===== config.mk =====
export PLATFORM = asap7
export DESIGN_NAME = register_file_mp
export DESIGN_NICKNAME = d
export VERILOG_FILES = /design/src/rtl/register_file_mp.sv
export SDC_FILE = /design/constraint.sdc
export NUM_CORES = 2
export LEC_CHECK = 0
export BUFFER_PORTS_ARGS = -buffer_cell BUFx4_ASAP7_75t_R
export CELL_PAD_IN_SITES_DETAIL_PLACEMENT = 1
export CELL_PAD_IN_SITES_GLOBAL_PLACEMENT = 1
export CORE_MARGIN = 1.2
export CORE_UTILIZATION = 50
export CORNER = TC
export CTS_CLUSTER_DIAMETER = 8
export DETAILED_ROUTE_END_ITERATION = 16
export PLACE_DENSITY = 0.94
export SLEW_MARGIN = 10
export SYNTH_ARGS = -nofsm -noshare
export SYNTH_HDL_FRONTEND = slang
export SYNTH_SLANG_ARGS = --single-unit

===== constraint.sdc =====
# times in ps, capacitances in fF
create_clock -name clock -period 430 [get_ports clock]
set_clock_uncertainty 20 [all_clocks]
set_input_delay 43 -clock clock [delete_from_list [all_inputs] [get_ports clock]]
set_output_delay 43 -clock clock [all_outputs]
set_load 5 [all_outputs]

===== src/rtl/register_file_mp.sv =====
// Dual-write, dual-read register file with bypass, hardware clear sequencer
// and an optional registered debug read port (enabled by REGFILE_DEBUG_EN).
//
// state | meaning
// IDLE  | normal operation, writes and bypass active
// CLEAR | entry[idx] restored to its reset value each cycle, writes stalled
// DONE  | one-cycle completion pulse, then back to IDLE
module register_file_mp #(
  parameter int                    DATA_WIDTH = 32,
  parameter int                    ADDR_WIDTH = 5,
  parameter int                    SP_INDEX   = 29,
  parameter logic [DATA_WIDTH-1:0] SP_RESET   = 32'h7fffeffc
) (
  input  logic                  clock,
  input  logic                  reset,
  input  logic [ADDR_WIDTH-1:0] read_address_1,
  input  logic [ADDR_WIDTH-1:0] read_address_2,
  output logic [DATA_WIDTH-1:0] data_out_1,
  output logic [DATA_WIDTH-1:0] data_out_2,
  input  logic                  write_enable_a,
  input  logic [ADDR_WIDTH-1:0] write_address_a,
  input  logic [DATA_WIDTH-1:0] write_data_a,
  input  logic                  write_enable_b,
  input  logic [ADDR_WIDTH-1:0] write_address_b,
  input  logic [DATA_WIDTH-1:0] write_data_b,
  input  logic                  clear_start,
  output logic                  busy,
  output logic                  clear_done,
  input  logic                  debug_req,
  input  logic [ADDR_WIDTH-1:0] read_address_debug,
  output logic [DATA_WIDTH-1:0] data_out_debug,
  output logic                  debug_valid
);

  localparam int DEPTH = 2**ADDR_WIDTH;

  typedef enum logic [1:0] {IDLE, CLEAR, DONE} state_t;

  state_t                state_q, state_d;
  logic [ADDR_WIDTH-1:0] idx_q, idx_d;
  logic [DATA_WIDTH-1:0] mem_q [DEPTH];
  logic                  we_a_ok, we_b_ok;

  function automatic logic [DATA_WIDTH-1:0] reset_value(input logic [ADDR_WIDTH-1:0] a);
    return (int'(a) == SP_INDEX) ? SP_RESET : '0;
  endfunction

  assign busy       = (state_q == CLEAR);
  assign clear_done = (state_q == DONE);

  // Address-0 writes are dropped here so neither the array nor the bypass sees them.
  assign we_a_ok = write_enable_a && (write_address_a != '0) && !busy;
  assign we_b_ok = write_enable_b && (write_address_b != '0) && !busy;

  always_comb begin
    state_d = state_q;
    idx_d   = idx_q;
    case (state_q)
      IDLE: begin
        if (clear_start) begin
          state_d = CLEAR;
          idx_d   = '0;
        end
      end
      CLEAR: begin
        idx_d = idx_q + 1'b1;
        if (idx_q == {ADDR_WIDTH{1'b1}}) state_d = DONE;
      end
      DONE:    state_d = IDLE;
      default: state_d = IDLE;
    endcase
  end

  always_ff @(posedge clock or negedge reset) begin
    if (!reset) begin
      state_q <= IDLE;
      idx_q   <= '0;
    end else begin
      state_q <= state_d;
      idx_q   <= idx_d;
    end
  end

  always_ff @(posedge clock or negedge reset) begin
    if (!reset) begin
      for (int i = 0; i < DEPTH; i++) mem_q[i] <= reset_value(ADDR_WIDTH'(i));
    end else if (busy) begin
      mem_q[idx_q] <= reset_value(idx_q);
    end else begin
      // B is the younger instruction; its assignment is last so it wins.
      if (we_a_ok) mem_q[write_address_a] <= write_data_a;
      if (we_b_ok) mem_q[write_address_b] <= write_data_b;
    end
  end

  assign data_out_1 = (read_address_1 == '0) ? '0 :
                      (we_b_ok && write_address_b == read_address_1) ? write_data_b :
                      (we_a_ok && write_address_a == read_address_1) ? write_data_a :
                      mem_q[read_address_1];

  assign data_out_2 = (read_address_2 == '0) ? '0 :
                      (we_b_ok && write_address_b == read_address_2) ? write_data_b :
                      (we_a_ok && write_address_a == read_address_2) ? write_data_a :
                      mem_q[read_address_2];

`ifdef REGFILE_DEBUG_EN
  logic [DATA_WIDTH-1:0] dbg_data_q;
  logic                  dbg_valid_q;

  always_ff @(posedge clock or negedge reset) begin
    if (!reset) begin
      dbg_data_q  <= '0;
      dbg_valid_q <= 1'b0;
    end else begin
      dbg_valid_q <= debug_req;
      if (debug_req) dbg_data_q <= mem_q[read_address_debug];
    end
  end

  assign data_out_debug = dbg_data_q;
  assign debug_valid    = dbg_valid_q;
`else
  logic unused_dbg;
  assign unused_dbg     = ^{debug_req, read_address_debug};
  assign data_out_debug = '0;
  assign debug_valid    = 1'b0;
`endif

endmodule


==> summary.txt <==
Pwr
  – Seq pwr share: a little over a fifth
  – Pleak: 1.34 uW
  – P_sw: 7510 uW
  – Power Dens Cells: roughly 12,000 nW/um^2
  – Max IR drop VDD: slightly below 0.007 V
  – Switch share: about 44%
  – Part of the power in the clock network: roughly a quarter
  – Pint: ~9500 uW
  – Logic pwr share: between 50% and 60%

Global routing
  – First-pass GRT wire length: between 80 and 90 mm
  – GRT Util Overall: 25.1%
  – Vias in the first global route: between 100k and 150k
  – Grt total ovfl: 0
  – Largest net degree at the start of global routing: 132

STA
  – Slew HR: between 1 and 1.5%
  – Worst slew pin tran: 317 ps
  – Final hold vios: 0
  – Hold Slack: roughly 12 ps
  – Fin. max-slew vios: 0
  – Crit share post-route: 122%
  – RSZ-0062 raised after global routing: true
  – Achievable Freq: ~1900 MHz
  – Tmin final: between 500 and 600 ps
  – Setup ws final: -96.5 ps
  – Setup violations, final: between 900 and 1,000

Final layout
  – Fraction of layout cells with a size suffix above 1: 30.3%
  – # nets final: 11,600
  – Area grow syn2layout: 14.8%
  – Fill count: ~17,000
  – Antenna Cells: 0
  – Sequential cell area: between 300 and 400 um^2
  – Final Cell Area: 1450 um^2
  – Footprint of the multi-input gates: roughly 740 um^2

Floorplan
  – IO Pins: between 150 and 200
  – Die Ht: ~53 um
  – Die Width: around 53 um
  – DIE AREA: about 2800 um^2
  – Area of the core: roughly 2500 um^2
  – Rows: roughly 190
  – Starting density of the core: between 50 and 60%

Critical path
  – CP cell instances: BUFx3 > INVx5 > OA21x2 > AND3x4 > BUFx12f > AO21x2 > OR4x1 > AO32x1 > BUFx6f
  – Crit-path max FO: 5
  – Setup crit end kind: output port
  – R2R cell count: 11
  – CP max stage cell: DFFASRHQNx1
  – R2R Path Start: state_q[1]
  – Worst R2R Setup Slack: -44 ps
  – Worst stage delay on the critical path: ~66 ps
  – Startpoint types: flip-flop
  – WP data required: 367 ps
  – Critical path class: reg2out
  – Critical path's top delay family: compound AO/OA/AOI/OAI gates
  – CP bufs+invs: 4
  – R2r endpoint: mem_q[276]
  – Crit path DAT: 464 ps

Hold path
  – Worst Hold Launch: write_data_b[29]
  – Hold Crit Endpoint: mem_q[605]
  – HP Class: in2reg
  – Hold path depth: 5

Outcome
  – Failing checks: setup timing
  – Run status: finished, violations left

Synth
  – Yosys reg bits: 1,031
  – Synth warnings: 1
  – Register area share after synthesis: between 30% and 40%
  – Synth unique cells: between 40 and 50
  – Syn Inst Count: 10,400
  – Syn Std Cell Area: 1260 um^2
  – Syn Area/Cell: 0.121 um^2

Place
  – DPL Wire Length: 35.7 mm
  – IO Port Bufs: 154
  – Area after DPL: around 1300 um^2
  – Routability cong.: just under 0.7

Clock network
  – CTS Buf Count: just over 90
  – Reg clk slew, reported paths: between 15 and 20 ps
  – Worst-Skew Late Latency: 111 ps
  – CTS root buffer: BUFx16f
  – H-Tree Depth: 3
  – CTS tree: built
  – Maximum clock path buffer count: 3
  – CTS sink cnt: about 1,000

Drt
  – Final WL: a little under 70 mm
  – Via count: about 140k
  – Drt first pass iters: 6
  – DR iter-0 viols: slightly below 6,000
  – Routed Antenna Nets: 0
  – # DRC: 0
  – WL per Instance: roughly 5.6 um
  – Via density: ~12

Job
  – Max-Cap Viols: 0
[what timing repair did]
| item | in CTS | in global routing |
|---|---|---|
| gates resized for setup | 355 | 279 |
| hold endpoints to repair | 1295 | 0 |
| gates cloned | 24 | 64 |
| pin swaps | 109 | 65 |
| endpoints found under the setup margin | 147 | 1028 |
| setup buffers | 37 | 54 |
| hold buffers | 161 | 0 |
[layer usage]
layer	up-vias	GRT usage (%)	share of wire, %	routed length (um)
M7	-	0.647	0.25	167
M6	46	1.22	0.80	545
M5	629	13.4	12	7960
M4	7680	15.9	23	15600
M3	25100	50.1	44	30100
M2	69600	43.7	20	13400
M1	38600	-	-	-
[worst register-to-register path, stage by stage, from the launching register on]
cell         delay, ps
DFFASRHQNx1         66
BUFx3               28
INVx5               10
BUFx6f              26
BUFx4f              28
OA211x2             42
BUFx6f              30
AND3x4              32
BUFx24              30
NOR2x1              68
OA222x2             43
AO21x1              24
[layout make-up]
type	count	area share (%)
tie cells	1064	3.21
repair buffers	1253	10.6
multi-input cells	7164	51.1
clock inverters	70	1.14
flip-flops and latches	1031	27.0
clock buffers	103	2.88
well taps	557	1.12
inverters	947	2.89
[cell usage in the layout, fill, tap and decap left out, drive strengths merged, types with 27 or more instances in the layout]
master	n
AO21	2318
BUF	1356
DFFASRHQN	1031
TIEHI	1031
INV	982
OA21	932
NAND2	836
AO22	660
OA211	520
NOR2	496
AND2	178
OA222	172
OR4	165
AO32	138
OR3	131
OAI21	98
OAI22	96
AND4	68
AOI21	67
AO222	65
AND3	62
CKINVDC	35
TIELO	33
AO221	32
AOI211	27
[state kept, by name, indices dropped and copies added, names as in the netlist]
name and flops:
state_q 2, idx_q 5, mem_q 1024
[cell families (layout without fill, tap and decap cells)]
family                    count (synthesis)  in the layout  synth area share, %
other                                     2           1064              0.00693
AOI/OAI and AO/OA                      5155           5155                 43.7
buffers and inverters                  2218           2373                 10.9
xor gates and xnor gates                 20             20                0.254
DFF                                    1031           1031                 31.0
and+or+nand+nor                        1984           1989                 14.2
[worst max-delay path by stage]
| stage | start | endpoint | slack, ps | cells past startpoint |
|---|---|---|---|---|
| after CTS | state_q[1] | data_out_1[15] | -90 | 9 |
| final | state_q[1] | data_out_1[15] | -97 | 9 |
| after floorplan | state_q[1] | data_out_1[16] | 41 | 8 |
| after global placement | read_address_1[1] | data_out_1[13] | -30 | 10 |
| after global routing | state_q[1] | data_out_1[15] | -95 | 9 |
| after detailed placement | read_address_1[1] | data_out_1[13] | -35 | 10 |
[power groups by stage]
| stage | Combinational [uW] | Sequential (uW) | Clock [uW] |
|---|---|---|---|
| 3_3_place_gp | 7510 | 3590 | 0 |
| 2_1_floorplan | 6550 | 3480 | 0 |
| 3_5_place_dp | 7790 | 3610 | 0 |
| 4_1_cts | 8280 | 3600 | 3850 |
| 5_1_grt | 9220 | 3690 | 4000 |
| 6_report | 9310 | 3710 | 3990 |
[through the flow]
step / total power (uW) / setup TNS, ps / instances / setup WS [ps] / util [%]
2_1_floorplan: 10000 / 0 / 11500 / 41.1 / -
3_3_place_gp: 11100 / -831 / 11700 / -29.7 / 53.3
3_5_place_dp: 11400 / -1008 / 11700 / -35.1 / 53.3
4_1_cts: 15700 / -5268 / 12100 / -90.1 / 56.9
5_1_grt: 16900 / -12256 / 12200 / -94.8 / 57.8
6_report: 17000 / -17772 / 12200 / -96.5 / 57.8
[cells in the mapped netlist (all sizes together)]
master	count	share of area, %
AO21	2318	16
BUF	1271	7.6
DFFASRHQN	1031	31
INV	947	3.3
OA21	932	7.5
NAND2	836	5.8
AO22	660	6.9
OA211	520	4.8
NOR2	493	3.4
AND2	177	1.2
OA222	172	2.4
OR4	165	1.3
AO32	138	1.3
OR3	131	0.91
OAI21	98	0.91
OAI22	96	1.1
AND4	68	0.55
AOI21	67	0.62
AO222	65	0.90
AND3	62	0.43
AO221	32	0.37
AOI211	27	0.37
OR2	25	0.17
XNOR2	20	0.25
AND5	17	0.16
AOI221	13	0.21
AOI22	10	0.12
NOR3	6	0.076
AO33	5	0.058
NAND3	3	0.049
AO211	1	0.018
AO31	1	0.018
OR5	1	0.0092
TIEHI	1	0.0035
TIELO	1	0.0035
Note: power is estimated with default switching activity, not from simulation.
